**config.mk**
```make
export PLATFORM = ihp-sg13g2
export DESIGN_NAME = trap_ctrl_flat
export DESIGN_NICKNAME = d
export VERILOG_FILES = /design/src/rtl/trap_ctrl_pkg.sv /design/src/rtl/trap_ctrl_if.sv /design/src/rtl/trap_cause_enc.sv /design/src/rtl/trap_ctrl.sv /design/src/flat_wrapper.sv
export SDC_FILE = /design/constraint.sdc
export NUM_CORES = 1
export LEC_CHECK = 0
export ABC_AREA = 1
export BUFFER_PORTS_ARGS = -buffer_cell sg13g2_buf_4
export CAP_MARGIN = 20
export CORE_ASPECT_RATIO = 0.9
export CORE_MARGIN = 35
export CORE_UTILIZATION = 45
export DETAILED_ROUTE_END_ITERATION = 16
export PLACE_DENSITY = 0.77
export SLEW_MARGIN = 40
export SYNTH_ARGS = -nofsm -noshare
export SYNTH_HDL_FRONTEND = slang
export SYNTH_SLANG_ARGS = --single-unit
```
**constraint.sdc**
```tcl
create_clock -name clk -period 1.6 [get_ports clk]
set_clock_uncertainty 0.1 [all_clocks]
set_input_delay 0.16 -clock clk [delete_from_list [all_inputs] [get_ports clk]]
set_output_delay 0.16 -clock clk [all_outputs]
set_load 0.05 [all_outputs]
```
**src/rtl/trap_ctrl_pkg.sv**
```systemverilog
// Shared widths, CSR addresses, cause codes, state encoding and mstatus helpers
// for the trap sequencer.
package trap_ctrl_pkg;

  localparam int unsigned RegBus     = 32;
  localparam int unsigned CsrAddrBus = 12;

  localparam logic [CsrAddrBus-1:0] CSR_MSTATUS = 12'h300;
  localparam logic [CsrAddrBus-1:0] CSR_MTVEC   = 12'h305;
  localparam logic [CsrAddrBus-1:0] CSR_MEPC    = 12'h341;
  localparam logic [CsrAddrBus-1:0] CSR_MCAUSE  = 12'h342;
  localparam logic [CsrAddrBus-1:0] CSR_MTVAL   = 12'h343;

  localparam logic [RegBus-1:0] CAUSE_EXT     = 32'h8000_000B;
  localparam logic [RegBus-1:0] CAUSE_SOFT    = 32'h8000_0003;
  localparam logic [RegBus-1:0] CAUSE_TIMER   = 32'h8000_0007;
  localparam logic [RegBus-1:0] CAUSE_ECALL   = 32'h0000_000B;
  localparam logic [RegBus-1:0] CAUSE_EBREAK  = 32'h0000_0003;
  localparam logic [RegBus-1:0] CAUSE_ILLEGAL = 32'h0000_0002;

  localparam int unsigned MIE_BIT  = 3;
  localparam int unsigned MPIE_BIT = 7;

  typedef enum logic [2:0] {
    S_IDLE     = 3'd0,
    S_W_MEPC   = 3'd1,
    S_W_MCAUSE = 3'd2,
    S_W_MTVAL  = 3'd3,
    S_W_MSTAT  = 3'd4,
    S_T_JUMP   = 3'd5,
    S_R_MSTAT  = 3'd6,
    S_R_JUMP   = 3'd7
  } state_e;

  // Trap entry: stash MIE into MPIE and disable interrupts.
  function automatic logic [RegBus-1:0] mstatus_enter(input logic [RegBus-1:0] v);
    logic [RegBus-1:0] r;
    r           = v;
    r[MPIE_BIT] = v[MIE_BIT];
    r[MIE_BIT]  = 1'b0;
    return r;
  endfunction

  // Trap return: restore MIE from MPIE and set MPIE.
  function automatic logic [RegBus-1:0] mstatus_return(input logic [RegBus-1:0] v);
    logic [RegBus-1:0] r;
    r           = v;
    r[MIE_BIT]  = v[MPIE_BIT];
    r[MPIE_BIT] = 1'b1;
    return r;
  endfunction

endpackage

```
**src/rtl/trap_ctrl_if.sv**
```systemverilog
// CSR register-file trap port: write channel from the sequencer plus the
// asynchronous read data for the currently addressed CSR.
interface trap_ctrl_if;
  import trap_ctrl_pkg::*;

  logic                  trap_csr_we_o;
  logic [CsrAddrBus-1:0] trap_csr_addr_o;
  logic [RegBus-1:0]     trap_csr_wdata_o;
  logic [RegBus-1:0]     trap_csr_rdata_i;

  modport master (
    output trap_csr_we_o,
    output trap_csr_addr_o,
    output trap_csr_wdata_o,
    input  trap_csr_rdata_i
  );

  modport slave (
    input  trap_csr_we_o,
    input  trap_csr_addr_o,
    input  trap_csr_wdata_o,
    output trap_csr_rdata_i
  );

endinterface

```
**src/rtl/trap_cause_enc.sv**
```systemverilog
// Combinational priority encoder: picks the winning trap source for the
// idex instruction and produces its mcause / mtval values.
module trap_cause_enc
  import trap_ctrl_pkg::*;
(
  input  logic              inst_valid,
  input  logic [RegBus-1:0] pc,
  input  logic [RegBus-1:0] inst,
  input  logic              ecall,
  input  logic              ebreak,
  input  logic              illegal,
  input  logic              mret,
  input  logic              ex_trap,
  input  logic              tcmp_trap,
  input  logic              soft_trap,
  input  logic              mstatus_mie,
  output logic              take,
  output logic              is_mret,
  output logic [RegBus-1:0] cause,
  output logic [RegBus-1:0] tval
);

  // Synchronous events outrank interrupts; interrupts need global MIE.
  always_comb begin
    take    = 1'b0;
    is_mret = 1'b0;
    cause   = '0;
    tval    = '0;
    if (inst_valid) begin
      if (ecall) begin
        take  = 1'b1;
        cause = CAUSE_ECALL;
      end else if (ebreak) begin
        take  = 1'b1;
        cause = CAUSE_EBREAK;
        tval  = pc;
      end else if (illegal) begin
        take  = 1'b1;
        cause = CAUSE_ILLEGAL;
        tval  = inst;
      end else if (mret) begin
        take    = 1'b1;
        is_mret = 1'b1;
      end else if (mstatus_mie) begin
        if (ex_trap) begin
          take  = 1'b1;
          cause = CAUSE_EXT;
        end else if (soft_trap) begin
          take  = 1'b1;
          cause = CAUSE_SOFT;
        end else if (tcmp_trap) begin
          take  = 1'b1;
          cause = CAUSE_TIMER;
        end
      end
    end
  end

endmodule

```
**src/rtl/trap_ctrl.sv**
```systemverilog
// Trap sequencer: on a taken trap, writes mepc/mcause/mtval/mstatus through
// the CSR trap port, then redirects the PC; mret restores mstatus and returns.
module trap_ctrl
  import trap_ctrl_pkg::*;
(
  input  logic              clk,
  input  logic              rst_n,
  input  logic              inst_valid_i,
  input  logic [RegBus-1:0] pc_i,
  input  logic [RegBus-1:0] inst_i,
  input  logic              ecall_i,
  input  logic              ebreak_i,
  input  logic              illegal_i,
  input  logic              mret_i,
  input  logic              ex_trap_i,
  input  logic              tcmp_trap_i,
  input  logic              soft_trap_i,
  input  logic              mstatus_mie_i,
  input  logic [RegBus-1:0] mepc_i,
  trap_ctrl_if.master       trap_csr,
  output logic              hold_o,
  output logic              jump_o,
  output logic [RegBus-1:0] jump_addr_o
);

  state_e            state_q;
  state_e            state_d;
  logic [RegBus-1:0] pc_q;
  logic [RegBus-1:0] cause_q;
  logic [RegBus-1:0] tval_q;

  logic              take;
  logic              is_mret;
  logic [RegBus-1:0] cause;
  logic [RegBus-1:0] tval;
  logic              accept;

  trap_cause_enc u_cause_enc (
    .inst_valid  (inst_valid_i),
    .pc          (pc_i),
    .inst        (inst_i),
    .ecall       (ecall_i),
    .ebreak      (ebreak_i),
    .illegal     (illegal_i),
    .mret        (mret_i),
    .ex_trap     (ex_trap_i),
    .tcmp_trap   (tcmp_trap_i),
    .soft_trap   (soft_trap_i),
    .mstatus_mie (mstatus_mie_i),
    .take        (take),
    .is_mret     (is_mret),
    .cause       (cause),
    .tval        (tval)
  );

  // Events are only sampled while idle; anything during a sequence is dropped.
  assign accept = (state_q == S_IDLE) && take;

  always_ff @(posedge clk or negedge rst_n) begin
    if (!rst_n) begin
      state_q <= S_IDLE;
      pc_q    <= '0;
      cause_q <= '0;
      tval_q  <= '0;
    end else begin
      state_q <= state_d;
      if (accept) begin
        pc_q    <= pc_i;
        cause_q <= cause;
        tval_q  <= tval;
      end
    end
  end

  always_comb begin
    state_d = state_q;
    unique case (state_q)
      S_IDLE:     if (take) state_d = is_mret ? S_R_MSTAT : S_W_MEPC;
      S_W_MEPC:   state_d = S_W_MCAUSE;
      S_W_MCAUSE: state_d = S_W_MTVAL;
      S_W_MTVAL:  state_d = S_W_MSTAT;
      S_W_MSTAT:  state_d = S_T_JUMP;
      S_T_JUMP:   state_d = S_IDLE;
      S_R_MSTAT:  state_d = S_R_JUMP;
      S_R_JUMP:   state_d = S_IDLE;
      default:    state_d = S_IDLE;
    endcase
  end

  // CSR channel and redirect decode; only the mstatus RMW data follows rdata.
  always_comb begin
    trap_csr.trap_csr_we_o    = 1'b0;
    trap_csr.trap_csr_addr_o  = '0;
    trap_csr.trap_csr_wdata_o = '0;
    jump_o                    = 1'b0;
    jump_addr_o               = '0;
    hold_o                    = (state_q != S_IDLE) || take;
    unique case (state_q)
      S_W_MEPC: begin
        trap_csr.trap_csr_we_o    = 1'b1;
        trap_csr.trap_csr_addr_o  = CSR_MEPC;
        trap_csr.trap_csr_wdata_o = pc_q;
      end
      S_W_MCAUSE: begin
        trap_csr.trap_csr_we_o    = 1'b1;
        trap_csr.trap_csr_addr_o  = CSR_MCAUSE;
        trap_csr.trap_csr_wdata_o = cause_q;
      end
      S_W_MTVAL: begin
        trap_csr.trap_csr_we_o    = 1'b1;
        trap_csr.trap_csr_addr_o  = CSR_MTVAL;
        trap_csr.trap_csr_wdata_o = tval_q;
      end
      S_W_MSTAT: begin
        trap_csr.trap_csr_we_o    = 1'b1;
        trap_csr.trap_csr_addr_o  = CSR_MSTATUS;
        trap_csr.trap_csr_wdata_o = mstatus_enter(trap_csr.trap_csr_rdata_i);
      end
      S_T_JUMP: begin
        trap_csr.trap_csr_addr_o  = CSR_MTVEC;
        jump_o                    = 1'b1;
        jump_addr_o               = trap_csr.trap_csr_rdata_i & ~32'h3;
      end
      S_R_MSTAT: begin
        trap_csr.trap_csr_we_o    = 1'b1;
        trap_csr.trap_csr_addr_o  = CSR_MSTATUS;
        trap_csr.trap_csr_wdata_o = mstatus_return(trap_csr.trap_csr_rdata_i);
      end
      S_R_JUMP: begin
        jump_o                    = 1'b1;
        jump_addr_o               = mepc_i;
      end
      default: ;
    endcase
  end

endmodule

```
**src/flat_wrapper.sv**
```systemverilog
// flat-port wrapper written by rule: the top's interface ports become plain ports
module trap_ctrl_flat import trap_ctrl_pkg::*;
  (clk, rst_n, inst_valid_i, pc_i, inst_i, ecall_i, ebreak_i, illegal_i, mret_i, ex_trap_i, tcmp_trap_i, soft_trap_i, mstatus_mie_i, mepc_i, hold_o, jump_o, jump_addr_o, trap_csr_trap_csr_we_o, trap_csr_trap_csr_addr_o, trap_csr_trap_csr_wdata_o, trap_csr_trap_csr_rdata_i);
  trap_ctrl_if trap_csr_i ();
  input  logic clk;
  input  logic rst_n;
  input  logic inst_valid_i;
  input  logic [RegBus-1:0] pc_i;
  input  logic [RegBus-1:0] inst_i;
  input  logic ecall_i;
  input  logic ebreak_i;
  input  logic illegal_i;
  input  logic mret_i;
  input  logic ex_trap_i;
  input  logic tcmp_trap_i;
  input  logic soft_trap_i;
  input  logic mstatus_mie_i;
  input  logic [RegBus-1:0] mepc_i;
  output logic hold_o;
  output logic jump_o;
  output logic [RegBus-1:0] jump_addr_o;
  output wire logic [$bits(trap_csr_i.trap_csr_we_o)-1:0] trap_csr_trap_csr_we_o;
  output wire logic [$bits(trap_csr_i.trap_csr_addr_o)-1:0] trap_csr_trap_csr_addr_o;
  output wire logic [$bits(trap_csr_i.trap_csr_wdata_o)-1:0] trap_csr_trap_csr_wdata_o;
  input wire logic [$bits(trap_csr_i.trap_csr_rdata_i)-1:0] trap_csr_trap_csr_rdata_i;
  assign trap_csr_trap_csr_we_o = trap_csr_i.trap_csr_we_o;
  assign trap_csr_trap_csr_addr_o = trap_csr_i.trap_csr_addr_o;
  assign trap_csr_trap_csr_wdata_o = trap_csr_i.trap_csr_wdata_o;
  assign trap_csr_i.trap_csr_rdata_i = trap_csr_trap_csr_rdata_i;
  trap_ctrl u_core (.clk(clk), .rst_n(rst_n), .inst_valid_i(inst_valid_i), .pc_i(pc_i), .inst_i(inst_i), .ecall_i(ecall_i), .ebreak_i(ebreak_i), .illegal_i(illegal_i), .mret_i(mret_i), .ex_trap_i(ex_trap_i), .tcmp_trap_i(tcmp_trap_i), .soft_trap_i(soft_trap_i), .mstatus_mie_i(mstatus_mie_i), .mepc_i(mepc_i), .trap_csr(trap_csr_i), .hold_o(hold_o), .jump_o(jump_o), .jump_addr_o(jump_addr_o));
endmodule
```
==> results.txt, run 1 <==
The flow ran to the end, but the final reports show violations. The final reports fail on fanout limit. The part of the total power dissipated in the clock network is between 20% and 30%.

The root buffer cell chosen for the clock tree is buf_8. The total number of H-tree levels came out at 4. The share of layout cells above drive strength 1 is between 20% and 30%. The remaining routing DRC violations came out at 0. The multi-input logic area came out at about 0.0044 mm². In the layout the commonest cells are 355 x nand2_1, 214 x buf_4, 70 x buf_1. The tree built by TritonCTS fans out to 72 sinks. The final net count is approximately 1200.

Setup violations remaining at the end of the flow were counted as 0. The mean instance size in the synthesized netlist came out at 12.29 µm². The total clock buffers created by CTS is 17. The total power divided by cell area came out at ~760 mW/mm². The detail route stage leaves a number of antenna-violating nets equal to 0. The count of yosys warnings during synthesis is 1.

The maximum count of clock buffers along a single path is 2. Detailed placement ended at an HPWL of about 26 mm. The die covers 0.04394 mm².

The number of antenna diodes in the final layout is 0. The number of max-fanout violations in the final report came out at 1. Data on the critical path arrives at its endpoint at 1.29 ns.

The critical path in this run is classified as flop to primary output. Input and output buffers added on the ports amount to between 200 and 250. The wire length of the first global-routing pass came out at 44.73 mm. The first routing iteration left about 370 violations. The switching power share of the total is between 30 and 40%. The ratio of final minimum period to clock period is a little over nine tenths. The pin slew with the least headroom to its limit is 0.3013 ns.

The die is between 200 and 250 µm tall. The post-placement cell area came out at around 0.012 mm². TritonCTS built the clock tree. The smallest clock period supported by the final layout is computed as between 1.5 and 2 ns.

The final-layout fill cell count came out at between 800 and 900. The worst setup path is captured at a primary output. Max-cap violations in this run came to 0. The final weighted congestion in routability-driven placement is between 0.6 and 0.7.

The count of distinct cell types in the synthesized netlist came out at 24. The count of final hold-check violations came to 0. The count of pins over their slew limit came out at 0.

The layout-stage area growth over the synthesis result is 53.23%. The final instance area is roughly 0.013 mm². The clock latency at the later pin of the worst-skew pair is around 0.29 ns. The number of global-route vias before repair is between 5000 and 6000. The number of placed I/O pins is between 200 and 250.

The number of vias per cell came out at 5.778. After synthesis the cells add up to roughly 0.0088 mm². The initial cell density of the core is 46.42%. The area used by sequential logic in the layout came out at approximately 0.0035 mm². The worst-case IR drop observed on VDD is 21.12 mV. The commonest non-fill, non-tap cell in the layout is nand2_1.

For this run, the top clock speed supported by timing is about 650 MHz. Setup repair after global routing could not meet its margin everywhere. The number of synthesized register bits is 72. The core region is between 0.015 and 0.02 mm². The relative contribution of sequential cells to total power came out at between 30 and 40%. In the synthesized netlist the dominant register cell turns out to be dfrbpq_1. In this run the worst path has a maximum fanout of 8.

The inserted tap cell count came out at 0. The path category of the worst min-delay check is primary input to flop. The internal power of the cells totals 6.537 mW. The number of placed instances, taps included, is 960. The pin count of the biggest net entering global routing is 17.

The final total negative setup slack came out at 0 ns. The count of placed standard cells in the final layout, fillers left out came out at 1028. The part of the total power dissipated in combinational logic is between 40% and 50%. The total routing resource utilization after global routing came out at between 9 and 10%. Data on the critical path is required at its endpoint by ~1.3 ns. The row count is 34. The total net switching power is 3.617 mW. The remaining max-slew budget at the tightest pin is 87.98%. Hold is met by roughly 0.023 ns.

The detailed-route via count came out at 5940. The initial antenna violation count came to 0. The number of iterations in the first detailed-routing pass came out at 5. The die boundary width came out at 217.1 µm.

The worst setup path is launched from a flop. The post-synthesis sequential area ratio is about two fifths. After clock tree synthesis, the clock-pin slew on the worst setup and hold paths is 0.03 ns. The total wirelength of the detailed-routed design came out at between 30 and 40 mm. The total leakage power is 468.4 nW.

The post-route core utilization is between 70% and 80%. After detailed routing, the average wire length per cell comes to roughly 30 µm. The number of instances in the synthesized netlist is between 700 and 800.

The total overflow reported by the global router is 0.
[logic make-up (layout without fill, tap and decap cells)]
family / count (synthesis) / count (layout) / synth area share (%)
buf+inv: 101 / 411 / 10.12
compound gates: 78 / 78 / 8.278
flops: 72 / 72 / 40.25
other cells: 1 / 6 / 0.08282
simple gates: 461 / 461 / 41.26
[path summary, 6_finish.rpt]
check | startpoint | endpoint | slack, ns | cells after the start
max in group asynchronous | rst_n | u_core.tval_q[0] | 0.95 | 3
worst min-delay path | inst_i[11] | u_core.tval_q[11] | 0.02 | 5
worst max-delay path | u_core.state_q[2] | trap_csr_trap_csr_addr_o[9] | 0.05 | 7
worst min register to register | u_core.pc_q[18] | u_core.pc_q[18] | 0.19 | 2
min in group asynchronous | rst_n | u_core.pc_q[16] | 0.11 | 2
worst max register to register | u_core.state_q[2] | u_core.cause_q[3] | 0.13 | 9
[Yosys cell counts (5+ instances only)]
cell type | count | area, µm²
nand2_2 | 11 | 119.8
o21ai_1 | 31 | 281.2
a21oi_1 | 37 | 335.7
a22oi_1 | 10 | 108.5
nand3_1 | 32 | 290.3
inv_1 | 39 | 212.3
buf_2 | 5 | 45.36
buf_1 | 43 | 312.1
buf_8 | 7 | 165.1
dfrbpq_1 | 72 | 3527
nor2_1 | 13 | 94.35
nand2_1 | 356 | 2584
nand4_1 | 32 | 348.4
[routing by layer]
metal	vias up	track usage (%)	share of wire, %	routed length (µm)
Metal3	202	13.20	41	12570
Metal2	2793	23.91	56	17290
Metal5	-	0	0	0
Metal4	0	0.01933	3.4	1061
Metal1	2945	-	-	-
[power by group through the flow]
stage                     combinational (mW)  clock (mW)  sequential [mW]
after floorplan                         2.54           0             3.64
after global placement                  3.92           0             3.72
after detailed placement                4.00           0             3.74
after CTS                               4.15        2.16             3.72
after global routing                    4.54        2.23             3.77
final                                   4.28        2.14             3.73
[state kept, by name, summed over array words and instances, names as in the netlist]
signal	count
u_core.pc_q	32
u_core.tval_q	32
u_core.cause_q	5
u_core.state_q	3
[critical path: stages (launching register included)]
cell,delay (ns)
dfrbpq_2,0.21
buf_2,0.11
nor2_2,0.08
nand2_1,0.15
inv_4,0.09
buf_2,0.15
nor2_2,0.08
buf_4,0.12
[cell type report]
class / instances / share of cell area, %
clock buffers: 17 / 5.580
clock inverters: 8 / 0.3243
inverters: 41 / 1.770
multi-input cells: 539 / 32.50
flip-flops and latches: 72 / 26.31
tie cells: 6 / 0.3243
repair buffers: 345 / 33.20
[metrics by stage]
stage | total power, mW | setup WS (ns)
after floorplan | 6.182 | 0.1352
after global placement | 7.647 | 0.04485
after detailed placement | 7.741 | -0.005786
after CTS | 10.02 | 0.01012
after global routing | 10.54 | -0.03674
final | 10.15 | 0.05047
[what timing repair did]
item | CTS | global route
pin swaps | 2 | 3
setup buffers | 8 | 3
gates resized for setup | 11 | 27
endpoints found under the hold margin | 32 | 0
endpoints found under the setup margin | 70 | 86
hold buffers | 32 | 0
Power figures use the tool's default switching activity.
==> inputs of run 2 (changes only) <==
--- a/config.mk
+++ b/config.mk
@@ -5,14 +5,13 @@
 export SDC_FILE = /design/constraint.sdc
 export NUM_CORES = 1
 export LEC_CHECK = 0
-export ABC_AREA = 1
 export BUFFER_PORTS_ARGS = -buffer_cell sg13g2_buf_4
 export CAP_MARGIN = 20
 export CORE_ASPECT_RATIO = 0.9
 export CORE_MARGIN = 35
 export CORE_UTILIZATION = 45
 export DETAILED_ROUTE_END_ITERATION = 16
-export PLACE_DENSITY = 0.77
+export PLACE_DENSITY = 0.79
 export SLEW_MARGIN = 40
 export SYNTH_ARGS = -nofsm -noshare
 export SYNTH_HDL_FRONTEND = slang
==> run 2 against run 1 <==
Effect of this change: the run still ends with fanout limit unresolved; worst hold slack got worse by 0.013 ns; first-iteration DRC count fell by 25%; sequential share of layout area rose by 0.65 points; clock power barely moved; count of clock-buffer cells in the layout did not move; sequential power rose by 4%; total power rose by 9.5%; wire length fell by 4.9%; die area fell by 6.6%; non-clock buffer count rose by 16; register-to-register slack improved by 0.06 ns; cell count fell by 18%; critical path type unchanged; critical endpoint is now jump_addr_o[20]; largest cell class unchanged; largest power group unchanged.
==> results.txt, run 2 <==
The clock latency at the later pin of the worst-skew pair came out at 0.29 ns (about the same). The post-DP HPWL is 23.50 mm (was 26.02 mm). The per-cell routed wire length came out at 34.88 µm (was 30.09 µm). Outcome: complete, but fails checks (unchanged). The total clock buffers created by CTS is 17 (unchanged). The maximum count of clock buffers along a single path came out at 2 (unchanged). The mean instance size in the synthesized netlist is 15.59 µm² (was 12.29 µm²). The share of Yosys cell area claimed by the top area cell type came out at 44.64% (was 40.25%). The TritonCTS clock tree is built (unchanged). The number of max-fanout violations in the final report is 1 (unchanged). The post-synth design cell area is 0.007904 mm² (was 0.008764 mm²).

The hold path depth is 3 (was 5). The depth of the most critical reg-to-reg path is 5 (was 9). The initial antenna violation count was 0 (unchanged). The layout-stage area growth over the synthesis result came to 65.73% (was 53.23%). The library cell used as clock root buffer is buf_8 (unchanged).

The count of distinct cell types in the synthesized netlist came to 27 (was 24). The dominant cell by count in the synthesized netlist is o21ai_1 (was nand2_1). Registers with the most flip-flops: u_core.pc_q: 32 flops, u_core.tval_q: 32 flops, u_core.cause_q: 5 flops (unchanged). The post-route core utilization came out at 77.79% (was 71.14%). The largest incremental delay on the critical path is 0.23 ns (was 0.21 ns). The number of DRC markers in iteration 0 is 275 (was 368). The worst hold slack is 0.009975 ns (was 0.02310 ns).

Top area cells in the synthesized netlist: dfrbpq_1 45%, mux2_1 14%, o21ai_1 9.2%, a22oi_1 9.1%, nand2_1 6.4% (was dfrbpq_1 40%, nand2_1 29%, nand4_1 4.0%, a21oi_1 3.8%, buf_1 3.6%). The detailed-route via count came to 5129 (was 5940). The biggest fanout along the worst timing path is 8 (unchanged). The reg-to-reg startpoint was u_core.state_q[1] (was u_core.state_q[2]). Commonest non-fill, non-tap cells in the layout: 218 x buf_4, 80 x o21ai_1, 70 x dfrbpq_1 (was 355 x nand2_1, 214 x buf_4, 70 x buf_1). The end of the critical path is jump_addr_o[20] (was trap_csr_trap_csr_addr_o[9]). The final-layout fill cell count is 643 (was 870). The most frequently used flop master after synthesis is dfrbpq_1 (unchanged).

Violated checks: fanout limit (unchanged). The dominant cell type by area after synthesis is dfrbpq_1 (unchanged). The commonest non-fill, non-tap cell in the layout is buf_4 (was nand2_1).

The number of vias per cell is 6.084 (was 5.778). The maximum achievable frequency came out at 629.5 MHz (was 645.4 MHz). The count of buffers inserted at the top-level ports was 211 (unchanged). The wire length of the first global-routing pass came to 42.49 mm (was 44.73 mm). The maximum resistive drop on vdd came out at 8.167 mV (was 21.12 mV). The remaining max-slew budget at the tightest pin came to 88.51% (was 87.98%). The total leakage power came out at 384.3 nW (was 468.4 nW). The count of final hold-check violations came out at 0 (unchanged). The initial cell density of the core is 46.94% (was 46.42%). The final-report setup violation count is 0 (unchanged).

The reg-to-reg critical path endpoint is u_core.pc_q[12] (was u_core.cause_q[3]). The pin slew with the least headroom to its limit is 0.2881 ns (was 0.3013 ns). The number of instances in the synthesized netlist was 507 (was 713).

The number of iterations in the first detailed-routing pass is 5 (unchanged). The arrival time reported for the critical path endpoint came out at 1.33 ns (was 1.29 ns). The remaining routing DRC violations came out at 0 (unchanged). Top post-synthesis cells by count: 80 x o21ai_1, 72 x dfrbpq_1, 70 x nand2_1 (was 356 x nand2_1, 72 x dfrbpq_1, 43 x buf_1). The total power divided by cell area is 848.9 mW/mm² (was 756.2 mW/mm²). The post-synthesis sequential area ratio is 44.64% (was 40.25%). The final net count was 976 (was 1161).

The total overflow reported by the global router is 0 (unchanged). The sink count of the clock tree is 72 (unchanged). The worst endpoint required time is 1.34 ns (about the same).

The share of layout cells above drive strength 1 came out at 30.60% (was 28.11%). Unrepaired setup endpoints after global routing: true (unchanged). The clock-pin slew on the worst setup and hold paths came out at 0.03 ns (about the same).

The total wirelength of the detailed-routed design came to 29.40 mm (was 30.93 mm). The final total negative setup slack came out at 0 ns (unchanged). The die boundary height was 195.7 µm (was 202.4 µm). Among the stages of the critical path, the cell type that occurs most often is buf_1.

Series of cell instances along the critical path: buf_1 > buf_1 > nand2_1 > a21oi_1 > buf_4 (was buf_2 > nor2_2 > nand2_1 > inv_4 > buf_2 > nor2_2 > buf_4). The overall die area came out at 0.04104 mm² (was 0.04394 mm²). The ratio of final minimum period to clock period is 99.28% (was 96.85%). The final instance area came out at 0.01310 mm² (was 0.01343 mm²).

The row count came out at 32 (was 34). The number of violations of the max-capacitance limit came out at 0 (unchanged). The post-placement cell area was 0.01118 mm² (was 0.01189 mm²). The startpoint of the most critical setup path is u_core.state_q[1] (was u_core.state_q[2]).

The minimum period implied by the final worst setup slack came out at 1.589 ns (was 1.550 ns). The number of global-route vias before repair is 5359 (was 5913). The type of destination of the critical path is a primary output (unchanged). The setup slack on the worst flop-to-flop path came out at 0.19 ns (was 0.13 ns). The inserted tap cell count is 0 (unchanged). The count of pins over their slew limit is 0 (unchanged).

The number of diodes is 0 (unchanged). The total number of H-tree levels came out at 4 (unchanged). The final weighted congestion in routability-driven placement came out at 0.6262 (was 0.6022). The highest-delay cell along the critical path is dfrbpq_2 (unchanged). The total routing resource utilization after global routing is 9.243% (was 9.004%). The startpoint-to-endpoint class of the critical path is flop to primary output (unchanged).

The path category of the worst min-delay check was primary input to flop (unchanged). The number of placed I/O pins came out at 218 (unchanged). The area inside the core boundary is 0.01684 mm² (was 0.01888 mm²). The category of the worst setup path launch point is a flop (unchanged).

The count of yosys warnings during synthesis is 1 (unchanged). The number of routed nets with antenna violations came out at 0 (unchanged). The number of synthesized register bits came out at 72 (unchanged). The pin count of the biggest net entering global routing is 17 (unchanged). The die boundary width came out at 209.7 µm (was 217.1 µm).
-- run 2: report_power, final --
| group | total [mW] | switching [mW] | internal, mW |
|---|---|---|---|
| clock | 2.14 | 0.627 | 1.51 |
| sequential | 3.89 | 0.325 | 3.56 |
| combinational | 5.10 | 2.97 | 2.12 |
-- run 2: cell families after synthesis --
family / Yosys count / synth area share, %
AO/OA/AOI/OAI: 182 / 22.38
AND/OR/NAND/NOR: 102 / 10.43
buffers and inverters: 89 / 8.451
flip-flops: 72 / 44.64
multiplexers: 61 / 14.01
other: 1 / 0.09186
-- run 2: layout make-up --
| class | count | area (µm²) | area share (%) |
|---|---|---|---|
| multi-input combinational | 345 | 3709 | 28.31 |
| clock buffer | 17 | 749.3 | 5.721 |
| tie | 6 | 43.55 | 0.3325 |
| inverter | 34 | 186.9 | 1.427 |
| timing repair buffer | 361 | 4835 | 36.92 |
| sequential | 72 | 3531 | 26.96 |
| clock inverter | 8 | 43.55 | 0.3325 |
-- run 2: worst min path at each step --
stage / from / end
final: inst_i[21] / u_core.tval_q[21]
after global routing: inst_i[21] / u_core.tval_q[21]
after CTS: inst_i[22] / u_core.tval_q[22]
after detailed placement: u_core.tval_q[29] / u_core.tval_q[29]
after global placement: u_core.tval_q[18] / u_core.tval_q[18]
after floorplan: rst_n / u_core.cause_q[0]
-- run 2: routing by layer --
metal	wire length [µm]	part of all wire [%]	track usage, %	vias up
Metal5	9	0.031	0	-
Metal4	1316	4.5	0.8757	2
Metal3	12820	44	14.40	175
Metal2	15260	52	22.64	2435
Metal1	-	-	-	2517
-- run 2: critical path, delay by kind of cell, from the launching register on --
| kind | cells | cell delay (ns) |
|---|---|---|
| buf+inv | 3 | 0.61 |
| flops | 1 | 0.23 |
| simple gates | 1 | 0.10 |
| compound gates | 1 | 0.10 |
-- run 2: what timing repair did --
item,4_1_cts,5_1_grt
setup endpoints to repair,40,50
hold buffers,65,0
endpoints found under the hold margin,66,0
gates resized for setup,8,12
gates cloned,0,0
setup buffers,0,0
-- run 2: through the flow --
step           total power [mW]  setup slack, ns  std cells
3_5_place_dp              8.740           0.1907        753
3_3_place_gp              8.623           0.2119        753
2_1_floorplan             6.894          0.09160        512
5_1_grt                   11.56         -0.04739        843
4_1_cts                   11.06        0.0007733        843
6_report                  11.12          0.01144        843
==> inputs of run 3 (changes only) <==
--- a/config.mk
+++ b/config.mk
@@ -7,11 +7,12 @@
 export LEC_CHECK = 0
 export BUFFER_PORTS_ARGS = -buffer_cell sg13g2_buf_4
 export CAP_MARGIN = 20
+export CELL_PAD_IN_SITES_DETAIL_PLACEMENT = 2
+export CELL_PAD_IN_SITES_GLOBAL_PLACEMENT = 2
 export CORE_ASPECT_RATIO = 0.9
-export CORE_MARGIN = 35
-export CORE_UTILIZATION = 45
+export CORE_UTILIZATION = 30
 export DETAILED_ROUTE_END_ITERATION = 16
-export PLACE_DENSITY = 0.79
+export PLACE_DENSITY = 0.86
 export SLEW_MARGIN = 40
 export SYNTH_ARGS = -nofsm -noshare
 export SYNTH_HDL_FRONTEND = slang
==> run 3 against run 2 <==
Effect of this change: the flow finishes with violations (hold timing, fanout limit); global-route usage rose by 2.1 points; count of clock-buffer cells in the layout did not move; critical path depth rose by 1; clock power barely moved; wire length rose by 12%; worst setup slack improved by 0.053 ns; total power rose by 3.3%; maximum frequency rose by 3.5%; worst hold slack got worse by 0.011 ns; critical path type unchanged; critical endpoint is now jump_addr_o[9].
==> results.txt, run 3 (same netlist as run 2, synthesis figures left out) <==
Outcome: complete, but fails checks (unchanged). Violated checks: hold timing, fanout limit (was fanout limit). The number of violations of the max-capacitance limit is 0 (unchanged).

Series of cell instances along the critical path: buf_8 > buf_4 > buf_1 > nand2_1 > a21oi_1 > buf_4 (was buf_1 > buf_1 > nand2_1 > a21oi_1 > buf_4). The share of layout cells above drive strength 1 is 34.02% (was 30.60%). The final-report setup violation count came out at 0 (unchanged). The category of the worst setup path launch point is a flop (unchanged). Registers with the most flip-flops: u_core.pc_q: 32 flops, u_core.tval_q: 32 flops, u_core.cause_q: 5 flops (unchanged).

The biggest fanout along the worst timing path is 8 (unchanged). The post-route core utilization came out at 50.53% (was 77.79%). The die boundary height is 189.0 µm (was 195.7 µm). The per-cell routed wire length is 39.85 µm (was 34.88 µm). The pin slew with the least headroom to its limit came to 0.3046 ns (was 0.2881 ns). The final net count came out at 962 (was 976).

The post-DP HPWL came to 24.32 mm (was 23.50 mm). The total clock buffers created by CTS came out at 17 (unchanged). The worst min-delay path startpoint is pc_i[14] (was inst_i[21]). The reg-to-reg critical path endpoint is u_core.tval_q[10] (was u_core.pc_q[12]).

The total leakage power is 906.5 nW (was 384.3 nW). The least setup slack across all paths after layout is 0.06448 ns (was 0.01144 ns). The row count came out at 40 (was 32).

The clock latency at the later pin of the worst-skew pair came to 0.29 ns (about the same). The hold path depth came out at 2 (was 3). The number of iterations in the first detailed-routing pass is 4 (was 5). The post-CTS setup buffer count came out at 0 (unchanged). The final weighted congestion in routability-driven placement came to 0.6143 (was 0.6262). The TritonCTS clock tree is built (unchanged). The path category of the worst min-delay check is primary input to flop (unchanged). The sink count of the clock tree came out at 72 (unchanged). The layout-stage area growth over the synthesis result is 64.72% (was 65.73%). The overall die area is 0.03895 mm² (was 0.04104 mm²). The maximum count of clock buffers along a single path is 2 (unchanged). The number of vias per cell is 6.286 (was 6.084). The worst hold slack is -0.0009568 ns (was 0.009975 ns). The number of global-route vias before repair is 5859 (was 5359). The count of pins over their slew limit came out at 0 (unchanged).

The minimum period implied by the final worst setup slack came out at 1.536 ns (was 1.589 ns). Commonest non-fill, non-tap cells in the layout: 227 x buf_4, 80 x o21ai_1, 70 x nand2_1 (was 218 x buf_4, 80 x o21ai_1, 70 x dfrbpq_1). The count of buffers inserted at the top-level ports came out at 211 (unchanged).

The count of final hold-check violations was 1 (was 0). The inserted tap cell count came out at 0 (unchanged). Unrepaired setup endpoints after global routing: true (unchanged). The number of DRC markers in iteration 0 was 235 (was 275). The highest-delay cell along the critical path is dfrbpq_2 (unchanged).

The initial antenna violation count is 0 (unchanged). The total routing resource utilization after global routing came out at 11.34% (was 9.243%). The number of routed nets with antenna violations is 0 (unchanged). The reg-to-reg startpoint is u_core.state_q[1] (unchanged). The largest incremental delay on the critical path came out at 0.24 ns (was 0.23 ns). The number of diodes came out at 0 (unchanged). The maximum achievable frequency came out at 651.2 MHz (was 629.5 MHz). The type of destination of the critical path was a primary output (unchanged).

The initial cell density of the core came out at 30.68% (was 46.94%). The commonest non-fill, non-tap cell in the layout is buf_4 (unchanged). The remaining routing DRC violations came out at 0 (unchanged). The depth of the most critical reg-to-reg path came out at 5 (unchanged). The worst endpoint required time is 1.34 ns (about the same). The total overflow reported by the global router came out at 0 (unchanged). The startpoint-to-endpoint class of the critical path is flop to primary output (unchanged). The number of placed I/O pins is 218 (unchanged). The number of max-fanout violations in the final report is 1 (unchanged). The area inside the core boundary came to 0.02576 mm² (was 0.01684 mm²). The die boundary width came out at 206.1 µm (was 209.7 µm). The most common cell type on the critical path is buf_4 (was buf_1). The total power divided by cell area was 882.5 mW/mm² (was 848.9 mW/mm²). The minimum setup slack after placement came out at 0.1110 ns (was 0.1907 ns). The remaining max-slew budget at the tightest pin came out at 87.85% (was 88.51%).

The detailed-route via count came out at 5211 (was 5129). The arrival time reported for the critical path endpoint is 1.28 ns (was 1.33 ns). The library cell used as clock root buffer is buf_8 (unchanged).

The wire length of the first global-routing pass came out at 48.64 mm (was 42.49 mm). The final-layout fill cell count is 1617 (was 643). The destination of the worst hold path is u_core.pc_q[14] (was u_core.tval_q[21]). The maximum resistive drop on vdd came out at 9.891 mV (was 8.167 mV).

The total wirelength of the detailed-routed design is 33.04 mm (was 29.40 mm). The total number of H-tree levels is 4 (unchanged). The ratio of final minimum period to clock period was 95.97% (was 99.28%). The pin count of the biggest net entering global routing came out at 17 (unchanged). The setup slack on the worst flop-to-flop path is 0.15 ns (was 0.19 ns).

The clock-pin slew on the worst setup and hold paths came out at 0.03 ns (about the same).
run 3: cell count changes in the layout (fill, tap and decap cells not counted):
| cell | change |
|---|---|
| a21oi_2 | +2 |
| buf_8 | +4 |
| a21oi_1 | -2 |
| nor2b_1 | -1 |
| nand2_1 | +1 |
| nand2_2 | -1 |
| buf_4 | +9 |
| dfrbpq_2 | +1 |
| nor2b_2 | +1 |
| buf_2 | +8 |
| buf_1 | -20 |
| dfrbpq_1 | -1 |
| dlygate4sd3_1 | -15 |
run 3: how the worst max path moves through the flow:
stage / from / end / cells past startpoint
floorplan: u_core.state_q[1] / trap_csr_trap_csr_addr_o[9] / 5
global placement: u_core.state_q[0] / trap_csr_trap_csr_wdata_o[31] / 7
detailed placement: u_core.state_q[1] / jump_addr_o[9] / 6
CTS: u_core.state_q[0] / trap_csr_trap_csr_wdata_o[15] / 7
global route: u_core.state_q[1] / trap_csr_trap_csr_wdata_o[15] / 6
finish: u_core.state_q[1] / jump_addr_o[9] / 6
run 3: worst max-delay path: cells and delay by family, from the launching register on:
kind                   cells  cell delay [ns]
AOI/OAI and AO/OA          1             0.11
buffers and inverters      4             0.54
DFF                        1             0.24
and+or+nand+nor            1             0.10
run 3: layout make-up:
class | count | area, µm² | share of cell area, %
Sequential cell | 72 | 3533 | 27.14
Clock inverter | 8 | 43.55 | 0.3345
Multi-Input combinational cell | 345 | 3720 | 28.57
Clock buffer | 17 | 749.3 | 5.756
Inverter | 34 | 186.9 | 1.436
Timing Repair Buffer | 347 | 4743 | 36.43
Tie cell | 6 | 43.55 | 0.3345
run 3: power by group:
part	internal, mW	switching (mW)
Sequential	3.56	0.360
Clock	1.51	0.664
Combinational	2.22	3.17
Total	7.30	4.19
run 3: metrics by stage:
stage / total power [mW] / std cells / setup TNS, ns / hold slack (ns) / instance area (µm²)
floorplan: 6.894 / 512 / 0 / 0.1570 / 7940
global placement: 8.624 / 754 / 0 / 0.1798 / 11200
global route: 11.98 / 829 / -0.01883 / 0.001111 / 13020
CTS: 11.27 / 829 / -0.006703 / 0.0004032 / 12890
detailed placement: 8.840 / 754 / 0 / 0.1877 / 11200
finish: 11.49 / 829 / 0 / -0.0009568 / 13020
run 3: what timing repair did:
item                                    in CTS  in global routing
hold buffers                                50                  0
hold endpoints to repair                    48                  0
endpoints found under the setup margin      69                 61
resized for setup                           29                 30
run 3: per-layer routing:
| layer | GRT usage (%) | share of wire [%] | wire (µm) |
|---|---|---|---|
| Metal3 | 17.06 | 43 | 14290 |
| Metal2 | 29.15 | 55 | 18050 |
| Metal5 | 0 | 0.094 | 31 |
| Metal4 | 0.3608 | 2.0 | 675 |
